File: src/rtl/queue_pkg.sv
// Shared types and sizing helpers for the handshake queue.
package queue_pkg;

  typedef enum logic {
    BACKPRESSURE     = 1'b0,
    OVERWRITE_OLDEST = 1'b1
  } full_policy_e;

  // Bits needed to hold an occupancy value in 0..depth.
  function automatic int unsigned cnt_width(input int unsigned depth);
    return $clog2(depth + 1);
  endfunction

  // Bits needed to address depth entries, never less than one.
  function automatic int unsigned addr_width(input int unsigned depth);
    return (depth < 2) ? 1 : $clog2(depth);
  endfunction

endpackage

File: src/rtl/queue_ptr.sv
// Circular pointer that wraps at DEPTH-1 with explicit compare; clr beats inc.
module queue_ptr
  import queue_pkg::*;
#(
  parameter int unsigned DEPTH = 32,
  parameter int unsigned AW    = addr_width(DEPTH)
) (
  input  logic          clk,
  input  logic          rst,
  input  logic          clr,
  input  logic          inc,
  output logic [AW-1:0] ptr
);

  logic [AW-1:0] ptr_q;
  logic [AW-1:0] ptr_d;

  always_comb begin
    ptr_d = ptr_q;
    if (clr) begin
      ptr_d = '0;
    end else if (inc) begin
      ptr_d = (ptr_q == AW'(DEPTH - 1)) ? '0 : ptr_q + AW'(1);
    end
  end

  always_ff @(posedge clk or posedge rst) begin
    if (rst) begin
      ptr_q <= '0;
    end else begin
      ptr_q <= ptr_d;
    end
  end

  assign ptr = ptr_q;

endmodule

File: src/rtl/queue_hs.sv
// Single-clock valid/ready queue with arbitrary depth and backpressure or overwrite-oldest policy.
// Optional synchronous flush port is built when QUEUE_FLUSH_EN is defined.
module queue_hs
  import queue_pkg::*;
#(
  parameter int unsigned DATA      = 42,
  parameter int unsigned DEPTH     = 32,
  parameter int unsigned AF_THRESH = DEPTH - 2,
  parameter int unsigned AE_THRESH = 1,
  parameter int unsigned OVERWRITE = 0
) (
  input  logic                        clk,
  input  logic                        rst,
  input  logic                        in_valid,
  output logic                        in_ready,
  input  logic [DATA-1:0]             in_data,
  output logic                        out_valid,
  input  logic                        out_ready,
  output logic [DATA-1:0]             out_data,
  output logic [cnt_width(DEPTH)-1:0] count,
  output logic                        full,
  output logic                        empty,
  output logic                        almost_full,
  output logic                        almost_empty,
`ifdef QUEUE_FLUSH_EN
  input  logic                        flush,
`endif
  output logic                        overflow,
  input  logic                        ovf_clr
);

  localparam int unsigned CW = cnt_width(DEPTH);
  localparam int unsigned AW = addr_width(DEPTH);
  localparam full_policy_e POLICY = (OVERWRITE != 0) ? OVERWRITE_OLDEST : BACKPRESSURE;

  logic [DATA-1:0] mem_q [DEPTH];
  logic [CW-1:0]   count_q;
  logic [CW-1:0]   count_d;
  logic            overflow_q;
  logic            overflow_d;
  logic [AW-1:0]   waddr;
  logic [AW-1:0]   raddr;
  logic            flush_c;
  logic            full_c;
  logic            empty_c;
  logic            in_ready_c;
  logic            push_c;
  logic            pop_c;
  logic            drop_c;

`ifdef QUEUE_FLUSH_EN
  assign flush_c = flush;
`else
  assign flush_c = 1'b0;
`endif

  assign full_c  = (count_q == CW'(DEPTH));
  assign empty_c = (count_q == '0);

  // Full with a consumer taking the head still accepts a write in backpressure mode.
  always_comb begin
    in_ready_c = 1'b0;
    if (!rst && !flush_c) begin
      if (POLICY == OVERWRITE_OLDEST) begin
        in_ready_c = 1'b1;
      end else begin
        in_ready_c = !full_c || out_ready;
      end
    end
  end

  assign push_c = in_valid && in_ready_c;
  assign pop_c  = !empty_c && out_ready && !flush_c;
  // Only reachable in overwrite mode: the oldest entry is pushed out.
  assign drop_c = push_c && full_c && !pop_c;

  queue_ptr #(
    .DEPTH (DEPTH),
    .AW    (AW)
  ) u_wptr (
    .clk (clk),
    .rst (rst),
    .clr (flush_c),
    .inc (push_c),
    .ptr (waddr)
  );

  queue_ptr #(
    .DEPTH (DEPTH),
    .AW    (AW)
  ) u_rptr (
    .clk (clk),
    .rst (rst),
    .clr (flush_c),
    .inc (pop_c || drop_c),
    .ptr (raddr)
  );

  always_comb begin
    count_d    = count_q;
    overflow_d = overflow_q;
    if (flush_c) begin
      count_d = '0;
    end else if (push_c && !pop_c && !full_c) begin
      count_d = count_q + CW'(1);
    end else if (pop_c && !push_c) begin
      count_d = count_q - CW'(1);
    end
    // A clear in the same cycle as a drop wins and the drop goes unrecorded.
    if (ovf_clr) begin
      overflow_d = 1'b0;
    end else if (drop_c) begin
      overflow_d = 1'b1;
    end
  end

  always_ff @(posedge clk or posedge rst) begin
    if (rst) begin
      count_q    <= '0;
      overflow_q <= 1'b0;
    end else begin
      count_q    <= count_d;
      overflow_q <= overflow_d;
    end
  end

  // Storage is intentionally not reset.
  always_ff @(posedge clk) begin
    if (push_c) begin
      mem_q[waddr] <= in_data;
    end
  end

  assign in_ready     = in_ready_c;
  assign out_valid    = !empty_c;
  assign out_data     = mem_q[raddr];
  assign count        = count_q;
  assign full         = full_c;
  assign empty        = empty_c;
  assign almost_full  = (32'(count_q) >= AF_THRESH);
  assign almost_empty = (32'(count_q) <= AE_THRESH);
  assign overflow     = overflow_q;

  logic [31:0] ptr_gap_c;
  assign ptr_gap_c = (32'(waddr) + DEPTH - 32'(raddr)) % DEPTH;

  a_count_bound: assert property (@(posedge clk) disable iff (rst)
    count_q <= CW'(DEPTH));

  a_ptr_bound: assert property (@(posedge clk) disable iff (rst)
    (32'(waddr) < DEPTH) && (32'(raddr) < DEPTH));

  a_count_ptr: assert property (@(posedge clk) disable iff (rst)
    (waddr == raddr) ? (empty_c || full_c) : (32'(count_q) == ptr_gap_c));

endmodule

File: config.mk
export PLATFORM = ihp-sg13g2
export DESIGN_NAME = queue_hs
export DESIGN_NICKNAME = d
export VERILOG_FILES = /design/src/rtl/queue_pkg.sv /design/src/rtl/queue_ptr.sv /design/src/rtl/queue_hs.sv
export SDC_FILE = /design/constraint.sdc
export NUM_CORES = 1
export LEC_CHECK = 0
export ABC_AREA = 1
export ABC_CLOCK_PERIOD_IN_PS = 1900
export BUFFER_PORTS_ARGS = -buffer_cell sg13g2_buf_1
export CORE_MARGIN = 20
export CORE_UTILIZATION = 40
export DETAILED_ROUTE_END_ITERATION = 6
export HOLD_SLACK_MARGIN = 0.02
export PLACE_DENSITY = 0.66
export SLEW_MARGIN = 10
export SYNTH_ARGS = -nofsm -noshare
export SYNTH_HDL_FRONTEND = slang
export SYNTH_HIERARCHICAL = 1
export SYNTH_SLANG_ARGS = --single-unit
File: constraint.sdc
create_clock -name clk -period 1.9 [get_ports clk]
set_input_delay 0.38 -clock clk [delete_from_list [all_inputs] [get_ports clk]]
set_output_delay 0.38 -clock clk [all_outputs]
set_load 0.02 [all_outputs]
======== After elaboration in Yosys (flattened, before gate mapping) ========
Memories as Yosys holds them, arrays and structs flattened.
Index checks and enable logic that the tools add are counted.
W data, S select, Z words.
operators by class
  multiplexer cells ....................... 9
  equality and inequality tests ........... 3
  $add $sub $neg .......................... 4
  magnitude comparators ................... 2
  reductions and logical operators ........ 16
operator list
  cell                   number
  $mux W6                2
  $add A5 B1 Y5 const B  2
  $eq A5 B5 Y1 const B   2
  $mux W5                2
  $logic_and A1 B1 Y1    7
  $add A6 B1 Y6 const B  1
  $eq A6 B6 Y1 const B   1
  $ge A6 B5 Y1 const B   1
  $le A6 B1 Y1 const B   1
  $logic_not A6 Y1       1
  $sub A6 B1 Y6 const B  1
  $mux W1                5
  $logic_not A1 Y1       4
  $reduce_bool A2 Y1     2
  $logic_or A1 B1 Y1     2
word-level totals
  memories kept ........................... 1
  register bits ........................... 17
  logic and storage cells ................. 39
  output and inout port bits .............. 55
  RAM bits ................................ 1344
memories
  memory  depth  bits a word  read ports  clocked after memory_dff  wr ports  line            source
  mem_q   32     42           1           0                         1         queue_hs.sv:36  logic [DATA-1:0] mem_q [DEPTH];

======== Longest topological paths before layout ========
Gate-level depths: netlist of the first run.
  depth in word-level cells ............... 9
  mapped depth ............................ 14
  gate-level depth less buffers ........... 10

======== Modules after synthesis ========
The synthesis of the first run kept the hierarchy.
modules (own cells, without submodules)
  module     times used  area an instance (um^2)  cells each  seq. area each (um^2)
  queue_hs   1           125436.8                 7529        66183.9
  queue_ptr  2           446.3                    28          244.9

======== Worst setup path before layout of the first run ========
Ideal clock, no wire load.
  path type ............................... register to output
  from .................................... register u_rptr.ptr_q[2], in the netlist u_rptr/ptr[2]
  to ...................................... output out_data[18]
  path buffers ............................ 5
  path slack .............................. 0.337 ns
  stages on the path, launching flop included .. 11
  required time ........................... 1.520 ns
  data arrival time ....................... 1.183 ns
  cells stage by stage .................... dfrbpq_1 buf_1 inv_1 buf_2 buf_4 buf_2 buf_2 a21oi_1 o21ai_1 nand3_1 a22oi_1
between the ends
  word-level cells in the longest chain between the ends .. 1
ends and longest elaborated chain
  item                    line             source
  start, declared         queue_ptr.sv:15  logic [AW-1:0] ptr_q;
  start signal, assigned  queue_ptr.sv:31  ptr_q <= ptr_d;
  $mem_v2 Z32 W42         n/a
  end, declared           queue_hs.sv:19   output logic [DATA-1:0] out_data,
No other way between the ends.

======== Final worst setup path of the first run ========
  from .................................... register u_rptr.ptr_q[2], in the netlist u_rptr/ptr[2]
  to ...................................... output out_data[1]
The elaborated chain is that of the path after synthesis.

==> out/qor.csv, run 1 <==
stage,metric,value,unit
clocking,cts.clk_slew.worst_paths,0.02,ns
place,routabilityCongestion,0.486,
route,final_antenna_net_count,0,
logic_synthesis,ys_seq_area_frac,0.528,
logic_synthesis,syn-cell-area,126000,sq um
global_route,antenna_found_initial,0,
setup_path,start_kind,flop,
timing,finalCriticalPeriod,2.34,ns
logic_synthesis,ys_ff_latch,1361,
layout,fillers,17300,
status,outcome,finished with violations,
status,violations,"fanout limit, setup timing",
min_path,hold_depth,3,
logic_synthesis,synth_flop_cell,dfrbpq_1,
die,ioPinCount,102,
route,vias,58800,
timing,hold_viol_final,0,
setup_path,endpoint_kind,primary output,
die,coreArea,312000,sq um
timing,tns,-14.40,ns
logic_synthesis,ys_warn_count,5,
pwr,power.leakage,10800,nW
layout,final_nets,9939,
logic_synthesis,synth.most_common_cell,o21ai_1,
die,start_util,0.405,
layout,diodes,0,
run,drv_cap,0,
setup_path,reg2reg_depth,13,
route,wire_per_inst,30.1,um
layout,layout-drive-gt1-share,0.164,
die,die_y,602,um
logic_synthesis,synth_cell_types,31,
clocking,cts.path.max_buffers,4,
die,num_tap_cells,0,
route,wirelength,298000,um
die,rows,147,
timing,fmax,0.427,GHz
setup_path,r2r_setup_slack,0.13,ns
route,drc,0,
setup_path,crit_fanout,8,
timing,worst_slew_pin_slew,0.500,ns
timing,fin_ws,-0.443,ns
route,viasPerCell,5.94,
logic_synthesis,postSynthCellCount,7585,
clocking,cts_root_buffer,buf_16,
global_route,grt_pass1_vias,57800,
place,placedCellCount,9615,
global_route,grt_first_pass_wirelength,437000,um
timing,setup_viol,42,
clocking,numCtsBuffers,220,
place,dp_hpwl,222000,um
layout,regArea,66700,sq um
clocking,cts_max_level,5,
route,first_pass_iters,5,
setup_path,r2r_end,mem_q[22][37]$_DFFE_PP_,
logic_synthesis,yosysTopAreaCell,dfrbpq_1,
timing,fin_crit_sh,1.23,
route,drtIter0Drc,3584,
clocking,cts.sinks,1361,
setup_path,rr_startpoint,count[2]$_DFFE_PP0P_,
logic_synthesis,yosysTopAreaCellShare,0.528,
logic_synthesis,synth_area_per_cell,16.7,sq um
clocking,tritoncts,built,
timing,rsz0062_at_grt,yes,
place,numPortBuffers,101,
pwr,ir_worst_vdd,0.0224,V
min_path,holdPathEnd,mem_q[2][15]$_DFFE_PP_,
die,die_w,602,um
min_path,min_path_type,in -> reg,
setup_path,path_class,reg -> out,
layout,areaGrowthSynthToFinish,24.6,%
layout,fin_cells,9903,
global_route,gr-total-overflow,0,
place,pre_cts_ws,-0.497,ns
global_route,grt.total_usage,0.102,
layout,multi_input_area,45100,sq um
die,fp.dieArea,362000,sq um
logic_synthesis,synthTopCellsByCount,"o21ai_1, dfrbpq_1, nand2_1",
logic_synthesis,synth_area_leaders,"dfrbpq_1, o21ai_1, nand2_1, buf_16, a21oi_1",
timing,drv_slew,0,
timing,finClkSkew,0.0238,ns
setup_path,worstPathRequired,1.52,ns
timing,max_slew_margin,0.801,
timing,drv_fanout,1,
setup_path,cp.arrival,1.96,ns
global_route,grt_max_degree,17,
clocking,clk_latency,0.44,ns
min_path,worstHoldStart,in_data[15],
pwr,powerDensity,458,nW/um^2
## registers in the layout, indices dropped and copies added, names as in the netlist
name,count
mem_q,1344
count,6
u_rptr/ptr,5
u_wptr/ptr,5
overflow,1
## repair_timing
action	4_1_cts	5_1_grt
hold buffers	1	0
resized for setup	375	199
cloned	0	0
endpoints found under the setup margin	43	492
setup buffers	28	49
pin swaps	146	141
hold endpoints to repair	1	0
## worst max path at each step
stage | startpoint | slack, ns | depth (start not counted) | endpoint
2_1_floorplan | u_rptr/ptr[2]$_DFFE_PP0P_ | 0.34 | 10 | out_data[18]
3_3_place_gp | u_rptr/ptr[0]$_DFFE_PP0P_ | -0.35 | 12 | out_data[32]
3_5_place_dp | u_rptr/ptr[2]$_DFFE_PP0P_ | -0.50 | 12 | out_data[17]
4_1_cts | u_rptr/ptr[2]$_DFFE_PP0P_ | -0.54 | 12 | out_data[32]
5_1_grt | u_rptr/ptr[2]$_DFFE_PP0P_ | -0.71 | 13 | out_data[30]
6_report | u_rptr/ptr[2]$_DFFE_PP0P_ | -0.44 | 13 | out_data[1]
## critical path, stage by stage, from the launching register on
cell	delay, ns
dfrbpq_2	0.25
inv_4	0.06
buf_8	0.11
buf_16	0.10
buf_8	0.08
buf_2	0.09
a21oi_2	0.10
o21ai_1	0.07
nand3_1	0.04
nand3_1	0.07
and2_1	0.09
a22oi_1	0.22
buf_8	0.15
buf_8	0.07
## placed cells by master (no fill, tap or decap), types with 72 or more instances in the layout
| master | n |
|---|---|
| a21oi_1 | 458 |
| a21oi_2 | 72 |
| buf_1 | 582 |
| buf_16 | 353 |
| buf_2 | 239 |
| buf_4 | 221 |
| buf_8 | 325 |
| dfrbpq_1 | 1357 |
| inv_1 | 449 |
| nand2_1 | 1126 |
| nand2_2 | 366 |
| nand2b_1 | 362 |
| nand3_1 | 527 |
| o21ai_1 | 1812 |
| tiehi | 1344 |
## routing by layer
metal	global-route usage	vias to the layer above	wire, um
Metal5	0	-	148
Metal4	0.00453	20	13700
Metal3	0.171	1805	135000
Metal2	0.241	27400	150000
Metal1	-	29600	-
## cells by family after synthesis
| group | Yosys count | share of synthesized area |
|---|---|---|
| other | 2 | 0.000115 |
| DFF | 1361 | 0.528 |
| xor gates and xnor gates | 4 | 0.000460 |
| muxes | 11 | 0.00158 |
| AOI/OAI and AO/OA | 2457 | 0.179 |
| buffers and inverters | 1208 | 0.119 |
| and+or+nand+nor | 2542 | 0.172 |
## through the flow
| step | utilization | instance area (sq um) | total power, mW | hold slack (ns) |
|---|---|---|---|---|
| global placement | 0.455 | 142000 | 44.7 | 0.261 |
| CTS | 0.498 | 155000 | 71.8 | 0.0460 |
| global route | 0.504 | 157000 | 73.6 | 0.0601 |
| detailed placement | 0.455 | 142000 | 44.8 | 0.264 |
| finish | 0.504 | 157000 | 72.0 | 0.191 |
| floorplan | - | 136000 | 43.0 | 0.265 |
## power breakdown
part | total, mW | internal [mW] | switching [mW]
Clock | 26.9 | 17.8 | 9.16
Combinational | 5.10 | 2.06 | 3.04
Sequential | 40.0 | 39.7 | 0.280
## area by class of cell
| cell class | instances | area share |
|---|---|---|
| Clock buffer | 232 | 0.0669 |
| Clock inverter | 1 | 0.0000346 |
| Inverter | 454 | 0.0158 |
| Multi-Input combinational cell | 5014 | 0.286 |
| Sequential cell | 1361 | 0.424 |
| Tie cell | 1352 | 0.0624 |
| Timing Repair Buffer | 1489 | 0.145 |
Note: power is estimated with default switching activity, not from simulation.
==> run 2: changes to the inputs <==
- ABC_CLOCK_PERIOD_IN_PS: 1900 -> 2850
- SYNTH_HIERARCHICAL: 1 -> unset
- clock period: 1.9 -> 2.85 ns (I/O delays scaled with it)
==> out/qor.csv, run 2 <==
stage,metric,value,unit
layout,final_area,141000,sq um
place,dp_hpwl,214000,um
timing,setup_viol,0,
logic_synthesis,ys_seq_area_frac,0.548,
setup_path,endpoint_kind,primary output,
clocking,cts.clk_slew.worst_paths,0.03,ns
setup_path,critPathSlowestCell,dfrbpq_1,
logic_synthesis,synth_cell_types,29,
clocking,cts.sinks,1361,
logic_synthesis,yosysTopAreaCellShare,0.548,
logic_synthesis,postSynthCellCount,7208,
timing,fin_ws,0.179,ns
clocking,cts_max_level,5,
layout,regArea,66700,sq um
clocking,hold_buffers,0,
logic_synthesis,synth_area_per_cell,16.9,sq um
status,violations,fanout limit,
pwr,ir_worst_vdd,0.0136,V
layout,final_nets,9300,
timing,max_slew_margin,0.814,
layout,areaGrowthSynthToFinish,15.5,%
logic_synthesis,synth_area_leaders,"dfrbpq_1, o21ai_1, nand2_1, nand3_1, nand2b_1",
setup_path,critPathTopFamily,buffers and inverters,
setup_path,worstPathRequired,2.28,ns
layout,mostFrequentLayoutCells,"nand2_1, dfrbpq_1, o21ai_1",
logic_synthesis,synthTopCellsByCount,"nand2_1, dfrbpq_1, o21ai_1",
global_route,gr-total-overflow,0,
min_path,min_path_type,in -> reg,
setup_path,reg2reg_depth,14,
setup_path,crit_cells,12,
layout,post-route-util,0.465,
layout,layout-drive-gt1-share,0.0671,
route,viasPerCell,5.99,
route,final_antenna_net_count,0,
timing,drv_slew,0,
die,ioPinCount,102,
logic_synthesis,synth.most_common_cell,nand2_1,
global_route,grt_first_pass_wirelength,420000,um
die,rows,145,
place,numPortBuffers,101,
place,routabilityCongestion,0.494,
run,drv_cap,0,
layout,multi_input_area,43200,sq um
timing,worst_slew_pin_slew,0.466,ns
timing,worst_hold_slack,0.250,ns
layout,largest_reg_flops,1344,
global_route,antenna_found_initial,3,
status,outcome,finished with violations,
route,wire_per_inst,30.8,um
clocking,cts_root_buffer,buf_16,
clocking,numCtsBuffers,220,
place,placed_area,130000,sq um
timing,finalCriticalPeriod,2.67,ns
timing,drv_fanout,1,
clocking,clk_latency,0.45,ns
layout,top_register,mem_q,
setup_path,cp.arrival,2.10,ns
global_route,grt_max_degree,17,
layout,diodes,0,
timing,fin_crit_sh,0.937,
setup_path,path_class,reg -> out,
setup_path,crit_buf_inv,6,
logic_synthesis,syn-cell-area,122000,sq um
logic_synthesis,yosysTopAreaCell,dfrbpq_1,
pwr,power.leakage,10900,nW
setup_path,crit_fanout,8,
setup_path,crit_path_cell_trace,inv_4 -> nor2_2 -> buf_8 -> buf_2 -> buf_2 -> buf_2 -> a21oi_1 -> nand3_1 -> nand3_1 -> nand3_1 -> and2_1 -> buf_1,
route,drtIter0Drc,3026,
route,first_pass_iters,5,
layout,final_common_cell,nand2_1,
die,die_y,592,um
clocking,tritoncts,built,
timing,finClkSkew,0.0207,ns
clocking,cts.path.max_buffers,4,
logic_synthesis,ys_warn_count,1,
layout,fillers,17700,
die,fp.dieArea,350000,sq um
logic_synthesis,synth_flop_cell,dfrbpq_1,
timing,tns,0,ns
pwr,powerDensity,523,nW/um^2
global_route,grt.total_usage,0.102,
die,num_tap_cells,0,
timing,hold_viol_final,0,
die,coreArea,302000,sq um
logic_synthesis,ys_ff_latch,1361,
min_path,hold_depth,2,
timing,fmax,0.374,GHz
die,die_w,592,um
setup_path,start_kind,flop,
place,pre_cts_ws,0.252,ns
route,drc,0,
global_route,grt_pass1_vias,55300,
route,vias,55500,
route,wirelength,286000,um
setup_path,max_stage_delay,0.24,ns
die,start_util,0.403,
-- run 2: cell count changes in the layout (fill, tap and decap cells not counted), sizes merged, moves of 242 or more --
cell | previous run | this run
o21ai | 1812 | 1353
nand2b | 365 | 668
inv | 455 | 69
a21oi | 530 | 288
buf | 1720 | 1436
nand3 | 527 | 909
-- run 2: layer usage --
layer   routed length, um  GRT usage
Metal2             144000      0.242
Metal3             129000      0.169
Metal4              12300    0.00326
Metal5                217          0
-- run 2: worst reg2reg max path: stages, from the launching register on --
cell	delay, ns
dfrbpq_1	0.28
inv_4	0.06
nor3_2	0.07
nand3_1	0.11
nand3_1	0.06
buf_2	0.17
buf_1	0.20
nor3_2	0.06
buf_1	0.21
nand2_2	0.12
buf_2	0.27
buf_1	0.23
buf_1	0.18
nand2_1	0.08
o21ai_1	0.06
-- run 2: per-stage QoR --
step	instances	power (mW)
after floorplan	8551	49.4
after CTS	9264	73.3
after global routing	9264	76.7
after global placement	9029	54.8
after detailed placement	9030	55.3
final	9264	73.5
-- run 2: layout make-up --
type | count | area share
flip-flops and latches | 1361 | 0.474
clock buffers | 232 | 0.0749
multi-input cells | 5054 | 0.307
repair buffers | 1204 | 0.0710
clock inverters | 1 | 0.0000387
inverters | 68 | 0.00288
tie cells | 1344 | 0.0694
-- run 2: logic make-up (layout without fill, tap and decap cells) --
group / Yosys count / in the layout / synth area share
buf+inv: 792 / 1505 / 0.0973
other cells: 1 / 1344 / 0.0000596
flops: 1361 / 1361 / 0.548
simple gates: 3344 / 3344 / 0.226
xor+xnor: 11 / 11 / 0.00131
compound gates: 1699 / 1699 / 0.128
-- run 2: repair_timing --
item	4_1_cts	5_1_grt
cloned	0	0
endpoints found under the setup margin	42	42
setup buffers	1	0
resized for setup	81	61
pin swaps	1	0
-- run 2: path summary, 6_finish.rpt --
check | startpoint | end | slack (ns)
min in group asynchronous | rst | overflow$_DFFE_PP0P_ | 0.46
max | u_rptr.ptr[1]$_DFFE_PP0P_ | out_data[33] | 0.18
min reg2reg | overflow$_DFFE_PP0P_ | overflow$_DFFE_PP0P_ | 0.27
max in group asynchronous | rst | u_rptr.ptr[0]$_DFFE_PP0P_ | 1.73
min | ovf_clr | overflow$_DFFE_PP0P_ | 0.25
max reg2reg | count[5]$_DFFE_PP0P_ | mem_q[6][2]$_DFFE_PP_ | 0.57
-- run 2: where the power goes --
| group | internal (mW) | switching (mW) |
|---|---|---|
| sequential | 35.1 | 2.36 |
| clock | 11.8 | 6.05 |
| combinational | 6.95 | 11.2 |
==> run 3: changes to the inputs <==
- CORE_MARGIN: 20 -> 22
==> out/qor.csv, run 3 (synthesis results as in run 2) <==
stage,metric,value,unit
global_route,grt_first_pass_wirelength,409000,um
timing,finClkSkew,0.0374,ns
global_route,gr-total-overflow,0,
route,drc,0,
route,first_pass_iters,5,
clocking,cts.sinks,1361,
die,die_w,596,um
global_route,grt.total_usage,0.0978,
timing,fmax,0.385,GHz
timing,drv_fanout,1,
die,ioPinCount,102,
die,num_tap_cells,0,
run,drv_cap,0,
place,numPortBuffers,101,
route,drtIter0Drc,3207,
setup_path,endpoint_kind,primary output,
pwr,ir_worst_vdd,0.0295,V
clocking,cts.clk_slew.worst_paths,0.03,ns
clocking,clk_latency,0.46,ns
die,rows,145,
setup_path,worstPathRequired,2.28,ns
timing,worst_hold_slack,0.244,ns
route,viasPerCell,5.96,
timing,finalCriticalPeriod,2.60,ns
timing,tns,0,ns
setup_path,start_kind,flop,
timing,rsz0062_at_grt,yes,
layout,diodes,0,
timing,fin_crit_sh,0.911,
layout,post-route-util,0.467,
place,placed_area,130000,sq um
global_route,grt_util_metal4,0.00157,
clocking,cts_max_level,5,
global_route,antenna_found_initial,0,
layout,final_nets,9312,
layout,final_common_cell,nand2_1,
layout,layout-drive-gt1-share,0.0748,
layout,final_area,141000,sq um
timing,drv_slew,0,
clocking,cts.path.max_buffers,4,
die,die_y,596,um
min_path,min_path_type,in -> reg,
global_route,grt_max_degree,17,
timing,worst_slew_pin_slew,0.391,ns
route,vias,55300,
place,dp_hpwl,206000,um
pwr,powerDensity,519,nW/um^2
layout,regArea,66700,sq um
timing,setup_viol,0,
route,wire_per_inst,29.7,um
global_route,grt_pass1_vias,54800,
route,wirelength,275000,um
setup_path,path_class,reg -> out,
layout,areaGrowthSynthToFinish,16.0,%
global_route,grt_use_metal2,0.234,
global_route,grt_use_metal3,0.162,
setup_path,crit_fanout,8,
route,final_antenna_net_count,0,
global_route,busiest_layer,Metal2,
layout,mostFrequentLayoutCells,"nand2_1, dfrbpq_1, o21ai_1",
layout,largest_reg_flops,1344,
timing,hold_viol_final,0,
clocking,numCtsBuffers,220,
clocking,cts_root_buffer,buf_16,
layout,multi_input_area,43200,sq um
layout,top_register,mem_q,
die,start_util,0.403,
clocking,tritoncts,built,
layout,fillers,17700,
status,violations,fanout limit,
status,outcome,finished with violations,
timing,max_slew_margin,0.844,
die,fp.dieArea,355000,sq um
setup_path,cp.arrival,2.03,ns
place,routabilityCongestion,0.485,
die,coreArea,302000,sq um
pwr,power.leakage,10800,nW
-- run 3: critical path, cell delays in order (launching register included) --
cell and delay, ns:
dfrbpq_2 0.21, inv_4 0.09, buf_2 0.13, buf_2 0.15, buf_2 0.17, buf_2 0.13
buf_2 0.14, nand3_1 0.10, nand3_1 0.05, nand3_1 0.09, nand3_1 0.06, and2_1 0.14
buf_2 0.12
-- run 3: cell type report --
class | instances | share of cell area
Clock inverter | 1 | 0.0000386
Sequential cell | 1361 | 0.472
Timing Repair Buffer | 1216 | 0.0749
Tie cell | 1344 | 0.0691
Clock buffer | 232 | 0.0746
Multi-Input combinational cell | 5054 | 0.306
Inverter | 68 | 0.00284
-- run 3: path summary, 6_finish.rpt --
kind / slack, ns / cells after the start / start / end
min in group asynchronous: 0.46 / 2 / rst / count[1]$_DFFE_PP0P_
hold reg to reg: 0.28 / 1 / overflow$_DFFE_PP0P_ / overflow$_DFFE_PP0P_
setup reg to reg: 0.69 / 10 / count[1]$_DFFE_PP0P_ / mem_q[25][26]$_DFFE_PP_
max in group asynchronous: 1.75 / 4 / rst / u_rptr.ptr[1]$_DFFE_PP0P_
hold / removal: 0.24 / 2 / ovf_clr / overflow$_DFFE_PP0P_
setup / recovery: 0.25 / 12 / u_rptr.ptr[1]$_DFFE_PP0P_ / out_data[11]
-- run 3: power breakdown --
group          switching [mW]  internal (mW)
Sequential               2.33           35.1
Clock                    6.01           11.8
Combinational            11.0           7.04
Total                    19.3           54.0
-- run 3: per-stage QoR --
stage | instances | setup WS [ns] | power [mW]
after CTS | 9275 | -0.0139 | 73.0
after global routing | 9276 | -0.00669 | 76.5
after detailed placement | 9042 | 0.246 | 55.1
after global placement | 9042 | 0.273 | 54.6
final | 9276 | 0.253 | 73.3
after floorplan | 8551 | 1.01 | 49.4
-- run 3: layer usage --
metal	part of all wire	vias up	routed length [um]
Metal3	0.45	1440	124000
Metal2	0.51	25900	140000
Metal4	0.038	29	10400
Metal5	0.0013	-	364
Metal1	-	27900	-
-- run 3: what timing repair did --
item / in CTS / in global routing
setup buffers: 0 / 1
endpoints found under the setup margin: 39 / 41
pin swaps: 0 / 1
hold buffers: 0 / 0
gates resized for setup: 67 / 93
